File: config.mk
export PLATFORM = ihp-sg13g2
export DESIGN_NAME = alu_seq_ctrl
export DESIGN_NICKNAME = d
export VERILOG_FILES = /design/src/rtl/mm_pkg.sv /design/src/rtl/alu_seq_ctrl.sv
export SDC_FILE = /design/constraint.sdc
export NUM_CORES = 1
export LEC_CHECK = 0
export BUFFER_PORTS_ARGS = -buffer_cell sg13g2_buf_4
export CAP_MARGIN = 0
export CORE_AREA = 20 20 83 86
export CTS_CLUSTER_DIAMETER = 30
export DETAILED_ROUTE_END_ITERATION = 7
export DIE_AREA = 0 0 103 106
export PLACE_DENSITY = 0.74
export SLEW_MARGIN = 10
export SYNTH_ARGS = -nofsm -noshare
export SYNTH_HDL_FRONTEND = slang
export SYNTH_SLANG_ARGS = --single-unit
File: constraint.sdc
create_clock -name clk -period 1.93 [get_ports clk]
set_clock_uncertainty 0.2 [all_clocks]
set_input_delay 0.0965 -clock clk [delete_from_list [all_inputs] [get_ports clk]]
set_output_delay 0.0965 -clock clk [all_outputs]
set_load 0.02 [all_outputs]
File: src/rtl/mm_pkg.sv
// Shared types and constants for the MAC ALU sequencer.
package mm_pkg;

    typedef enum logic [2:0] {
        ST_IDLE,
        ST_LOAD,
        ST_COMPUTE,
        ST_FLUSH,
        ST_DONE
    } state_e;

    localparam int unsigned LOAD_BEATS = 8;
    localparam int unsigned MAC_CYCLES = 32;
    localparam int unsigned ROW_CYCLES = 8;
    localparam int unsigned ALU_PH_W   = 5;

    localparam int unsigned BEAT_W  = $clog2(LOAD_BEATS);
    localparam int unsigned CYC_W   = $clog2(MAC_CYCLES);
    localparam int unsigned ROW_LSB = $clog2(ROW_CYCLES);

endpackage

File: src/rtl/alu_seq_ctrl.sv
// Job sequencer for the 4-lane MAC ALU: gates input loads, runs 32 MAC cycles,
// strobes one result-RAM write per row and keeps a mirror of the ALU phase.
module alu_seq_ctrl
    import mm_pkg::*;
#(
    parameter int unsigned JOB_W = 4
) (
    input  logic             clk,
    input  logic             rst,
    input  logic             start,
    input  logic             abort,
    input  logic             in_valid,
    output logic             in_ready,
    output logic             buf_load,
    output logic [2:0]       buf_idx,
    output logic             alu_en,
    input  logic             alu_done,
    output logic             ram_we,
    output logic [JOB_W+1:0] ram_addr,
    output logic             busy,
    output logic             done,
    output logic             err
);

    state_e                state_q, state_d;
    logic [BEAT_W-1:0]     beat_q, beat_d;
    logic [CYC_W-1:0]      cyc_q, cyc_d;
    logic [ALU_PH_W-1:0]   ph_q, ph_d;
    logic [JOB_W-1:0]      job_q, job_d;
    logic                  err_q, err_d;
    logic                  ph_last;

    // Output decodes of registered state; only buf_load/buf_idx see in_valid.
    assign in_ready = (state_q == ST_LOAD);
    assign buf_load = in_valid & in_ready;
    assign buf_idx  = buf_load ? beat_q : '0;
    assign alu_en   = (state_q == ST_COMPUTE) || (state_q == ST_FLUSH);
    assign ram_we   = (state_q == ST_COMPUTE) &&
                      (cyc_q[ROW_LSB-1:0] == ROW_LSB'(ROW_CYCLES - 1));
    assign ram_addr = {job_q, cyc_q[CYC_W-1:ROW_LSB]};
    assign busy     = (state_q != ST_IDLE);
    assign done     = (state_q == ST_DONE);
    assign err      = err_q;

    assign ph_last  = (ph_q == '1);

    always_comb begin
        state_d = state_q;
        beat_d  = beat_q;
        cyc_d   = cyc_q;
        job_d   = job_q;
        err_d   = err_q;
        // The mirror free-runs with the ALU so an abort never desynchronises it.
        ph_d    = alu_en ? ph_q + ALU_PH_W'(1) : ph_q;

        if (alu_en && (alu_done != ph_last)) begin
            err_d = 1'b1;
        end

        case (state_q)
            ST_IDLE: begin
                if (start) begin
                    state_d = ST_LOAD;
                    beat_d  = '0;
                    err_d   = 1'b0;
                end
            end
            ST_LOAD: begin
                if (in_valid) begin
                    beat_d = beat_q + BEAT_W'(1);
                    if (beat_q == BEAT_W'(LOAD_BEATS - 1)) begin
                        state_d = ST_COMPUTE;
                        cyc_d   = '0;
                        if (ph_q != '0) begin
                            err_d = 1'b1;
                        end
                    end
                end
                if (abort) begin
                    state_d = (ph_d == '0) ? ST_IDLE : ST_FLUSH;
                end
            end
            ST_COMPUTE: begin
                cyc_d = cyc_q + CYC_W'(1);
                if (cyc_q == CYC_W'(MAC_CYCLES - 1)) begin
                    state_d = ST_DONE;
                end
                // Abort wins over the final cycle; flush only if the ALU is mid-phase.
                if (abort) begin
                    state_d = (ph_d == '0) ? ST_IDLE : ST_FLUSH;
                end
            end
            ST_FLUSH: begin
                if (ph_last) begin
                    state_d = ST_IDLE;
                end
            end
            ST_DONE: begin
                job_d   = job_q + JOB_W'(1);
                state_d = ST_IDLE;
            end
            default: begin
                state_d = ST_IDLE;
            end
        endcase
    end

    always_ff @(posedge clk or negedge rst) begin
        if (!rst) begin
            state_q <= ST_IDLE;
            beat_q  <= '0;
            cyc_q   <= '0;
            ph_q    <= '0;
            job_q   <= '0;
            err_q   <= 1'b0;
        end else begin
            state_q <= state_d;
            beat_q  <= beat_d;
            cyc_q   <= cyc_d;
            ph_q    <= ph_d;
            job_q   <= job_d;
            err_q   <= err_d;
        end
    end

endmodule

; ---- Word-level counts from Yosys, hierarchy flattened
; Cells that the tools add are included.
[totals]
register_bits = 21
output_inout_bits = 16
[op_classes]
bitwise = 1
muxes = 23
n_eq_ne = 16
n_addsub = 4
n_reduce_logical = 12
[op_table]
columns = operator, count
row1 = $mux 3, 10
row2 = $mux 5, 3
row3 = $pmux 3 s4, 1
row4 = $add 5x1->5 const B, 2
row5 = $eq 5x5->1 const B, 2
row6 = $pmux 5 s2, 1
row7 = $eq 3x3->1 const B, 3
row8 = $eq 3x2->1 const B, 2
row9 = $ne 2x2->1 const B, 3
row10 = $ne 3x2->1 const B, 2
row11 = $pmux 3 s2, 1
row12 = $reduce_and 3->1, 2
row13 = $logic_not 5->1, 1
row14 = $mux 1, 5
row15 = $reduce_and 5->1, 1
row16 = $reduce_bool 5->1, 1
row17 = $add 4x1->4 const B, 1
row18 = $reduce_bool 2->1, 2
row19 = $add 3x1->3 const B, 1
row20 = $eq 3x1->1 const B, 1
row21 = $logic_not 3->1, 1
row22 = $ne 3x3->1 const B, 1
row23 = $reduce_bool 3->1, 1
row24 = $logic_and 1x1->1, 2
row25 = 6 further kinds, 6

; ---- Longest topological paths before layout
; Gate-level depths: netlist of the first run.
[depth]
word_depth = 8
depth_mapped = 8

; ---- Worst setup path before layout of the first run
; OpenSTA, ideal clock, no wires.
[synth_timing]
kind = flip-flop to flip-flop
startpoint = register state_q[0]
endpoint = register job_q[3]
setup_time_ps = 124
period_less_slack_ps = 1285
path_stages_with_launch = 5
arrival_time_ps = 960
slack_ps = 645
cell_sequence = dfrbpq_1 > buf_4 > nor3_1 > nand4_1 > xnor2_1
[synth_between]
elab_chain_cells = 1
[synth_rtl]
columns = item, line
row1 = "start, declared", alu_seq_ctrl.sv:25  ; state_e state_q, state_d;
row2 = "start signal, assigned", alu_seq_ctrl.sv:117  ; state_q <= state_d;
row3 = $eq 3x3->1, --
row4 = net done, alu_seq_ctrl.sv:21  ; output logic done,
row5 = "end signal, assigned", alu_seq_ctrl.sv:121  ; job_q <= job_d;
row6 = "end, declared", alu_seq_ctrl.sv:29  ; logic [JOB_W-1:0] job_q, job_d;
; The timed path passes the listed nets, and every way through them passes these cells.
; A chain may end at the register's enable or synchronous reset.

; ---- Worst setup path after layout of the first run
[layout_timing]
startpoint = register state_q[0]
endpoint = register state_q[2]
[layout_between]
elab_chain_cells = 3
[layout_rtl]
columns = item, line
row1 = $eq 3x2->1 (tied with other cells), alu_seq_ctrl.sv:60  ; case (state_q)
row2 = $ne 3x2->1 (no source line) (tied with other cells), --
row3 = $reduce_and 5->1 (no source line), --
; Several ways; a longest one is shown, not always the timed one.

==> impl_metrics.json, run 1 <==
{
  "status": "finished, final reports clean",
  "clk_latency_ps": 210,
  "area_growth_pct": 20.87,
  "drcViolationCount": 0,
  "synth_top_cell_area_share": 0.5169,
  "p_per_area_mw_per_mm2": 691.4,
  "die_area_sq_mm": 0.01092,
  "hold_buffers": 5,
  "fanout_violations": 0,
  "postSynthAreaPerCell_sq_um": 17.46,
  "top_usage_layer": "Metal2",
  "postCtsSetupBuffers": 0,
  "cts-root-buf": "buf_2",
  "coreArea_sq_mm": 0.003774,
  "slowest_delay_ps": 400,
  "p_clk_frac": 0.094,
  "diodes": 0,
  "grt_start_max_net_pins": 9,
  "rsz0062_at_grt": "false",
  "grt-ovfl-total": 0,
  "finalCritPeriodShare": 0.8831,
  "dieWidth_microns": 103,
  "wirelength_microns": 3545,
  "num_tap_cells": 0,
  "hold_class": "input port to flip-flop",
  "fin_tns_setup_ps": 0,
  "ctsLongestPathBuffers": 2,
  "initial_utilization": 0.5274,
  "required_ps": 1830,
  "startpoint_type": "flip-flop",
  "worst_ir_drop_vdd_mv": 3.613,
  "netlist_area_sq_mm": 0.001990,
  "wl_per_cell_microns": 24.12,
  "via_per_inst": 6.184,
  "p_seq_frac": 0.573,
  "ant_nets": 0,
  "p_leak_nw": 101.5,
  "num_rows": 16,
  "slew_viol_final": 0,
  "hpwlAfterDp_microns": 2643,
  "use_metal3": 0.07472,
  "drive_gt1_frac": 0.2109,
  "arrival_ps": 1600,
  "cts_tree": "done",
  "gr-usage-metal2": 0.1287,
  "die_h_microns": 106,
  "reg2reg_slack_ps": 230,
  "finish.utilization": 0.6375,
  "gp_congestion": 0.5040,
  "cts.sinks": 21,
  "worstSetupPathType": "flip-flop to flip-flop",
  "clk_pin_slew_ps": 70,
  "grt_pass1_vias": 907,
  "synthesis.instances": 114,
  "fill_cells": 192,
  "synthTopCellsByArea": "dfrbpq_1 52%, xnor2_1 5.8%, o21ai_1 4.6%",
  "grtUsagemetal4": 0,
  "drtIter0Drc": 36,
  "ys_ff_latch": 21,
  "fin_crit_ps": 1704,
  "netlist-cell-type-count": 31,
  "cts.repair.resized": 0,
  "cp_slowest_cell": "dlygate4sd3_1",
  "synth_most_common_cell": "dfrbpq_1",
  "crit_family": "buffers and inverters",
  "nNetsFinal": 152,
  "yosys-top-cells-count": "21 x dfrbpq_1, 10 x o21ai_1, 8 x xnor2_1",
  "h-tree-depth": 2,
  "ys_warn_count": 1,
  "relSlewSlack": 0.8757,
  "maxCapViolCount": 0,
  "numCtsBuffers": 5,
  "combPwrFrac": 0.333,
  "setup_viol": 0,
  "synth_fp_nets": 120,
  "synth_top_cell_by_area": "dfrbpq_1",
  "path_cells": "buf_1, nor3_1, a221oi_1, o21ai_1, nor4_1, dlygate4sd3_1",
  "sw_frac_of_total": 0.3059,
  "io_buffers": 21,
  "grt_pass1_wl_microns": 5680,
  "first_pass_iters": 4,
  "antenna_found_initial": 0,
  "hold_viol": 0,
  "worstPathMaxFanout": 8,
  "switchingPower_mw": 0.5088,
  "p_int_mw": 1.155,
  "fmax_mhz": 586.7,
  "track_usage": 0.04884,
  "ios": 22,
  "critical_path_buf_inv_count": 2,
  "worst_pin_slew_ps": 311.7,
  "vias": 909,
  "hold_ws_ps": 23.11,
  "endpoint_kind": "flip-flop",
  "synthFlopType": "dfrbpq_1",
  "synth-seq-area-share": 0.5169
}
## cell type report
type                    count  area (sq um)  area share
flip-flops and latches     21          1029      0.4276
clock inverters             3         16.33    0.006787
clock buffers               5         45.36     0.01885
inverters                   8         45.36     0.01885
repair buffers             30         415.5      0.1727
multi-input cells          80         854.6      0.3552
## layout by cell type, fill, tap and decap left out, drive strengths merged, types with 3 or more instances in the layout
cell / n
xnor2: 8
and3: 3
dlygate4sd3: 5
buf: 30
o21ai: 10
nor2: 3
nor4: 3
nand3: 7
xor2: 4
nand4: 5
nand2: 8
nor3: 5
and2: 5
dfrbpq: 21
inv: 11
a21oi: 6
## registers in the layout, summed over array words and instances, names as in the netlist
register,flops
ph_q,5
beat_q,3
cyc_q,5
state_q,3
job_q,4
err,1
## layer usage
layer,routed length [microns],vias up
Metal5,5,-
Metal3,1525,30
Metal2,1901,401
Metal4,112,2
Metal1,-,476
## power groups by stage
stage,clock (mW),combinational (mW),sequential (mW)
detailed placement,0,0.530,0.966
global placement,0,0.516,0.958
global route,0.177,0.608,0.973
floorplan,0,0.375,0.941
CTS,0.159,0.559,0.953
finish,0.156,0.554,0.953
## kinds of logic after synthesis
logic type,after synthesis,synth area share
simple gates,46,0.2261
flops,21,0.5169
compound gates,20,0.09750
buf+inv,13,0.05379
xor+xnor,12,0.08751
mux,2,0.01823
## worst min-delay path: stages
cell and delay, ps:
buf_4 60, nand4_1 50, a221oi_1 90, a22oi_1 70
## metrics by stage
stage / power (mW) / std cells / setup slack, ps / area [sq um]
floorplan: 1.316 / 114 / 645.3 / 1990
global placement: 1.475 / 134 / 611.2 / 2263
detailed placement: 1.497 / 134 / 591.0 / 2263
CTS: 1.672 / 147 / 246.5 / 2406
global route: 1.758 / 147 / 95.10 / 2406
finish: 1.664 / 147 / 225.6 / 2406
## final timing paths
| check | to | cells after the start | from |
|---|---|---|---|
| worst max-delay path | state_q[2] | 6 | state_q[0] |
| worst max register to register | state_q[2] | 6 | state_q[0] |
| min in group asynchronous | state_q[0] | 2 | rst |
| worst min-delay path | state_q[0] | 4 | in_valid |
| max in group asynchronous | job_q[2] | 4 | rst |
| worst min register to register | job_q[3] | 1 | job_q[3] |
(Power assumes the default switching activity.)
==> inputs of run 2 (changes only) <==
Settings changed: CORE_AREA 20 20 83 86 to default, CORE_MARGIN from default to 20, CORE_UTILIZATION from default to 49, DIE_AREA 0 0 103 106 to default, PLACE_DENSITY 0.74 to 0.75.
Clock period 1.93 ns to 1.35 ns, I/O delays scaled along.
==> run 2 against run 1 <==
Against the previous run:
- final cell count grew 16%
- sequential share of layout area is 2.9 points lower
- routed wire length grew 6.2%
- critical path type is now flip-flop to output pin
- critical endpoint is now ram_we
- highest routed layer is now Metal4
==> impl_metrics.json, run 2 (synthesis gave the netlist of run 1 again) <==
{
  "status": "finished, final reports clean",
  "initial_utilization": 0.5194,
  "nNetsFinal": 175,
  "num_tap_cells": 0,
  "area_growth_pct": 31.54,
  "r2r_cells": 5,
  "largestRegisters": "cyc_q x5, ph_q x5, job_q x4",
  "grt-ovfl-total": 0,
  "drive_gt1_frac": 0.2529,
  "hold_ws_ps": 88.09,
  "wl_metal2_microns": 2022,
  "p_per_area_mw_per_mm2": 973.0,
  "fill_cells": 177,
  "wirelength_microns": 3765,
  "clk_pin_slew_ps": 60,
  "cts-root-buf": "buf_2",
  "antenna_found_initial": 0,
  "grt_pass1_vias": 917,
  "grt_start_max_net_pins": 9,
  "fmax_mhz": 767.5,
  "clk_latency_ps": 190,
  "reg2reg_slack_ps": 70,
  "hold_viol": 0,
  "track_usage": 0.04794,
  "dp_cells": 140,
  "timing.rr.start": "state_q[2]",
  "fin_crit_ps": 1303,
  "fanout_violations": 0,
  "cts.sinks": 21,
  "via_per_inst": 5.924,
  "wl_per_cell_microns": 22.15,
  "slew_viol_final": 0,
  "ant_nets": 0,
  "finish.utilization": 0.6832,
  "endpoint_kind": "output pin",
  "first_pass_iters": 4,
  "worst_pin_slew_ps": 240.9,
  "num_rows": 16,
  "coreArea_sq_mm": 0.003832,
  "numCtsBuffers": 5,
  "p_leak_nw": 96.71,
  "final_cells": 170,
  "hold_class": "flip-flop to flip-flop",
  "drcViolationCount": 0,
  "setup_viol": 0,
  "worst_ir_drop_vdd_mv": 10.90,
  "critPathLaunch": "state_q[2]",
  "ctsLongestPathBuffers": 2,
  "die_area_sq_mm": 0.01076,
  "wl_metal3_microns": 1581,
  "h-tree-depth": 2,
  "die_h_microns": 103.7,
  "maxCapViolCount": 0,
  "reg2reg_to": "state_q[1]",
  "critPathCapture": "ram_we",
  "relSlewSlack": 0.9039,
  "wl_metal4_microns": 162,
  "layout_common_cells": "26 x buf_1, 21 x buf_4, 13 x dfrbpq_1, 10 x inv_1, 10 x o21ai_1",
  "multi_input_area_sq_um": 869.1,
  "vias": 1007,
  "diodes": 0,
  "gp_congestion": 0.4930,
  "io_buffers": 21,
  "worstPathMaxFanout": 7,
  "startpoint_type": "flip-flop",
  "finalCritPeriodShare": 0.9652,
  "worstSetupPathType": "flip-flop to output pin",
  "arrival_ps": 1040,
  "grt_pass1_wl_microns": 5623,
  "required_ps": 1080,
  "dieWidth_microns": 103.7,
  "ios": 22,
  "regArea_sq_mm": 0.001043,
  "rsz0062_at_grt": "true",
  "hpwlAfterDp_microns": 2641,
  "drtIter0Drc": 95,
  "layout_commonest_cell": "buf_1",
  "cts_tree": "done"
}
## run 2: layout make-up
type | instances | area share
multi-input cells | 80 | 0.3319
clock inverters | 3 | 0.006237
inverters | 8 | 0.01733
clock buffers | 5 | 0.01733
repair buffers | 53 | 0.2287
flip-flops and latches | 21 | 0.3985
## run 2: critical path: stages, from the launching register on
cell      delay (ps)
dfrbpq_2         230
nand2b_2         180
nor2_2            90
nand3_1          170
inv_2             70
buf_4            110
## run 2: metal layers
metal	up-vias	GRT usage	share of wire
Metal5	-	0	0
Metal4	0	0	0.043
Metal3	32	0.07230	0.42
Metal2	453	0.1269	0.54
Metal1	522	-	-
## run 2: power by group
part           total (mW)  switching [mW]  internal (mW)
clock               0.216           0.135         0.0808
combinational       0.959           0.474          0.484
sequential           1.37           0.173           1.20
## run 2: worst min-delay path by stage
| stage | from | endpoint | slack [ps] | cells past startpoint |
|---|---|---|---|---|
| floorplan | abort | state_q[2] | -70 | 1 |
| global placement | abort | state_q[2] | 30 | 2 |
| detailed placement | abort | state_q[2] | 20 | 2 |
| CTS | job_q[3] | job_q[3] | 90 | 1 |
| global route | job_q[3] | job_q[3] | 100 | 1 |
| finish | job_q[3] | job_q[3] | 90 | 1 |
## run 2: per-stage QoR
stage / setup slack [ps] / power [mW] / area, sq um / TNS (ps)
after floorplan: 65.35 / 1.881 / 1990 / 0
final: 47.02 / 2.548 / 2618 / 0
after global routing: -32.28 / 2.692 / 2618 / -60.77
after CTS: 0.4151 / 2.436 / 2471 / 0
after detailed placement: 68.11 / 2.201 / 2322 / 0
after global placement: 114.7 / 2.166 / 2322 / 0
## run 2: what timing repair did
action                                  in CTS  in global routing
setup buffers                                0                 17
endpoints found under the hold margin       12                  0
endpoints found under the setup margin       3                  8
hold buffers                                 5                  0
resized for setup                            3                  8
pin swaps                                    0                  4
==> inputs of run 3 (changes only) <==
Settings changed: CTS_CLUSTER_DIAMETER 30 to 100, GPL_TIMING_DRIVEN from default to 0.
==> run 3 against run 2 <==
Against the previous run:
- utilization decreased by 0.71 points
- clock power barely moved
- first-iteration DRC count is 55% lower
- setup slack improved by 5.6 ps
- via count is 6.6% lower
- routed wire length down 3.8%
- non-clock buffer count shrank 9
- sequential cell count did not move
- sequential power hardly changed
- maximum frequency is 0.43% higher
- global-route usage down 0.059 points
- register-to-register slack lost 20 ps
- largest cell class unchanged
==> impl_metrics.json, run 3 (synthesis gave the netlist of run 1 again) <==
{
  "status": "finished, final reports clean",
  "h-tree-depth": 2,
  "p_leak_nw": 96.60,
  "clk_latency_ps": 200,
  "ant_nets": 0,
  "drtIter0Drc": 43,
  "grtUsagemetal4": 0,
  "post-place-ws_ps": -62.84,
  "wl_per_cell_microns": 22.49,
  "hold_class": "input port to async pin",
  "cp_slowest_cell": "dfrbpq_1",
  "antenna_found_initial": 0,
  "die_area_sq_mm": 0.01076,
  "fill_cells": 185,
  "cts_tree": "done",
  "layout_common_cells": "23 x buf_4, 16 x dfrbpq_1, 14 x buf_1, 10 x inv_1, 10 x o21ai_1",
  "vias": 941,
  "crit_cells": 5,
  "gr-usage-metal2": 0.1228,
  "wirelength_microns": 3621,
  "slew_viol_final": 0,
  "worstSetupPathType": "flip-flop to flip-flop",
  "r2r_cells": 5,
  "hold_viol": 0,
  "largestRegisters": "cyc_q x5, ph_q x5, job_q x4",
  "gp_congestion": 0.4927,
  "ctsLongestPathBuffers": 2,
  "grt_start_max_net_pins": 9,
  "startpoint_type": "flip-flop",
  "hold_ws_ps": 23.69,
  "drcViolationCount": 0,
  "nNetsFinal": 166,
  "required_ps": 1240,
  "track_usage": 0.04736,
  "dieWidth_microns": 103.7,
  "maxCapViolCount": 0,
  "grt_pass1_vias": 908,
  "cts-root-buf": "buf_2",
  "hpwlAfterDp_microns": 2630,
  "placedInstanceArea_sq_mm": 0.002324,
  "fin_ws_ps": 52.66,
  "critical_path_buf_inv_count": 0,
  "postLayoutCellArea_sq_mm": 0.002591,
  "die_h_microns": 103.7,
  "p_per_area_mw_per_mm2": 975.1,
  "crit_family": "compound AO/OA/AOI/OAI gates",
  "numCtsBuffers": 5,
  "fin_crit_ps": 1297,
  "arrival_ps": 1190,
  "via_per_inst": 5.845,
  "top_usage_layer": "Metal2",
  "clk_pin_slew_ps": 70,
  "ios": 22,
  "slowest_delay_ps": 240,
  "worst_pin_slew_ps": 231.7,
  "use_metal3": 0.07331,
  "reg2reg_slack_ps": 50,
  "grt_pass1_wl_microns": 5428,
  "fmax_mhz": 770.8,
  "worstPathMaxFanout": 4,
  "relSlewSlack": 0.9076,
  "initial_utilization": 0.5194,
  "path_cells": "and4_1, a21oi_2, a221oi_1, o21ai_1, mux2_1",
  "worst_ir_drop_vdd_mv": 7.504,
  "area_growth_pct": 30.17,
  "grt-ovfl-total": 0,
  "io_buffers": 21,
  "num_rows": 16,
  "endpoint_kind": "flip-flop",
  "setup_viol": 0,
  "drive_gt1_frac": 0.2857,
  "fanout_violations": 0,
  "num_tap_cells": 0,
  "cts.sinks": 21,
  "first_pass_iters": 4,
  "coreArea_sq_mm": 0.003832,
  "diodes": 0,
  "finalCritPeriodShare": 0.9610,
  "layout_commonest_cell": "buf_4"
}
run 3: path summary, 6_finish.rpt:
kind | start | endpoint
worst max-delay path | ph_q[1] | state_q[1]
worst min-delay path | rst | state_q[0]
worst max register to register | ph_q[1] | state_q[1]
worst min register to register | cyc_q[1] | cyc_q[1]
max in group asynchronous | rst | beat_q[1]
min in group clk | cyc_q[1] | cyc_q[1]
run 3: layer usage:
layer	vias up	wire, microns
Metal1	507	-
Metal2	408	1914
Metal3	26	1543
Metal4	0	164
Metal5	-	0
run 3: timing repair:
item                                    CTS  global route
gates resized for setup                   3            11
hold buffers                              4             0
hold endpoints to repair                  5             0
pin swaps                                 0             7
setup buffers                             3             7
endpoints found under the setup margin   10            12
run 3: power by group:
| part | total, mW | internal [mW] | switching, mW |
|---|---|---|---|
| Clock | 0.217 | 0.0807 | 0.137 |
| Combinational | 0.944 | 0.483 | 0.461 |
| Sequential | 1.37 | 1.19 | 0.175 |
run 3: stage by stage:
stage / TNS, ps / power, mW / util / instances
2_1_floorplan: 0 / 1.881 / - / 114
3_3_place_gp: 0 / 2.158 / 0.5990 / 135
3_5_place_dp: -182.5 / 2.204 / 0.6065 / 139
4_1_cts: -4.474 / 2.453 / 0.6496 / 154
5_1_grt: -127.6 / 2.676 / 0.6761 / 161
6_report: 0 / 2.527 / 0.6761 / 161
run 3: worst register-to-register path, stage delays in order (launching register included):
cell and delay [ps]:
dfrbpq_1 240, and4_1 220, a21oi_2 80, a221oi_1 130, o21ai_1 160, mux2_1 160
run 3: cell type report:
class,count,area [sq um],area share
Buffer,5,67.13,0.02591
Clock buffer,5,45.36,0.01751
Clock inverter,3,16.33,0.006303
Inverter,8,45.36,0.01751
Multi-Input combinational cell,80,889.1,0.3431
Sequential cell,21,1038,0.4006
Timing Repair Buffer,39,489.9,0.1891
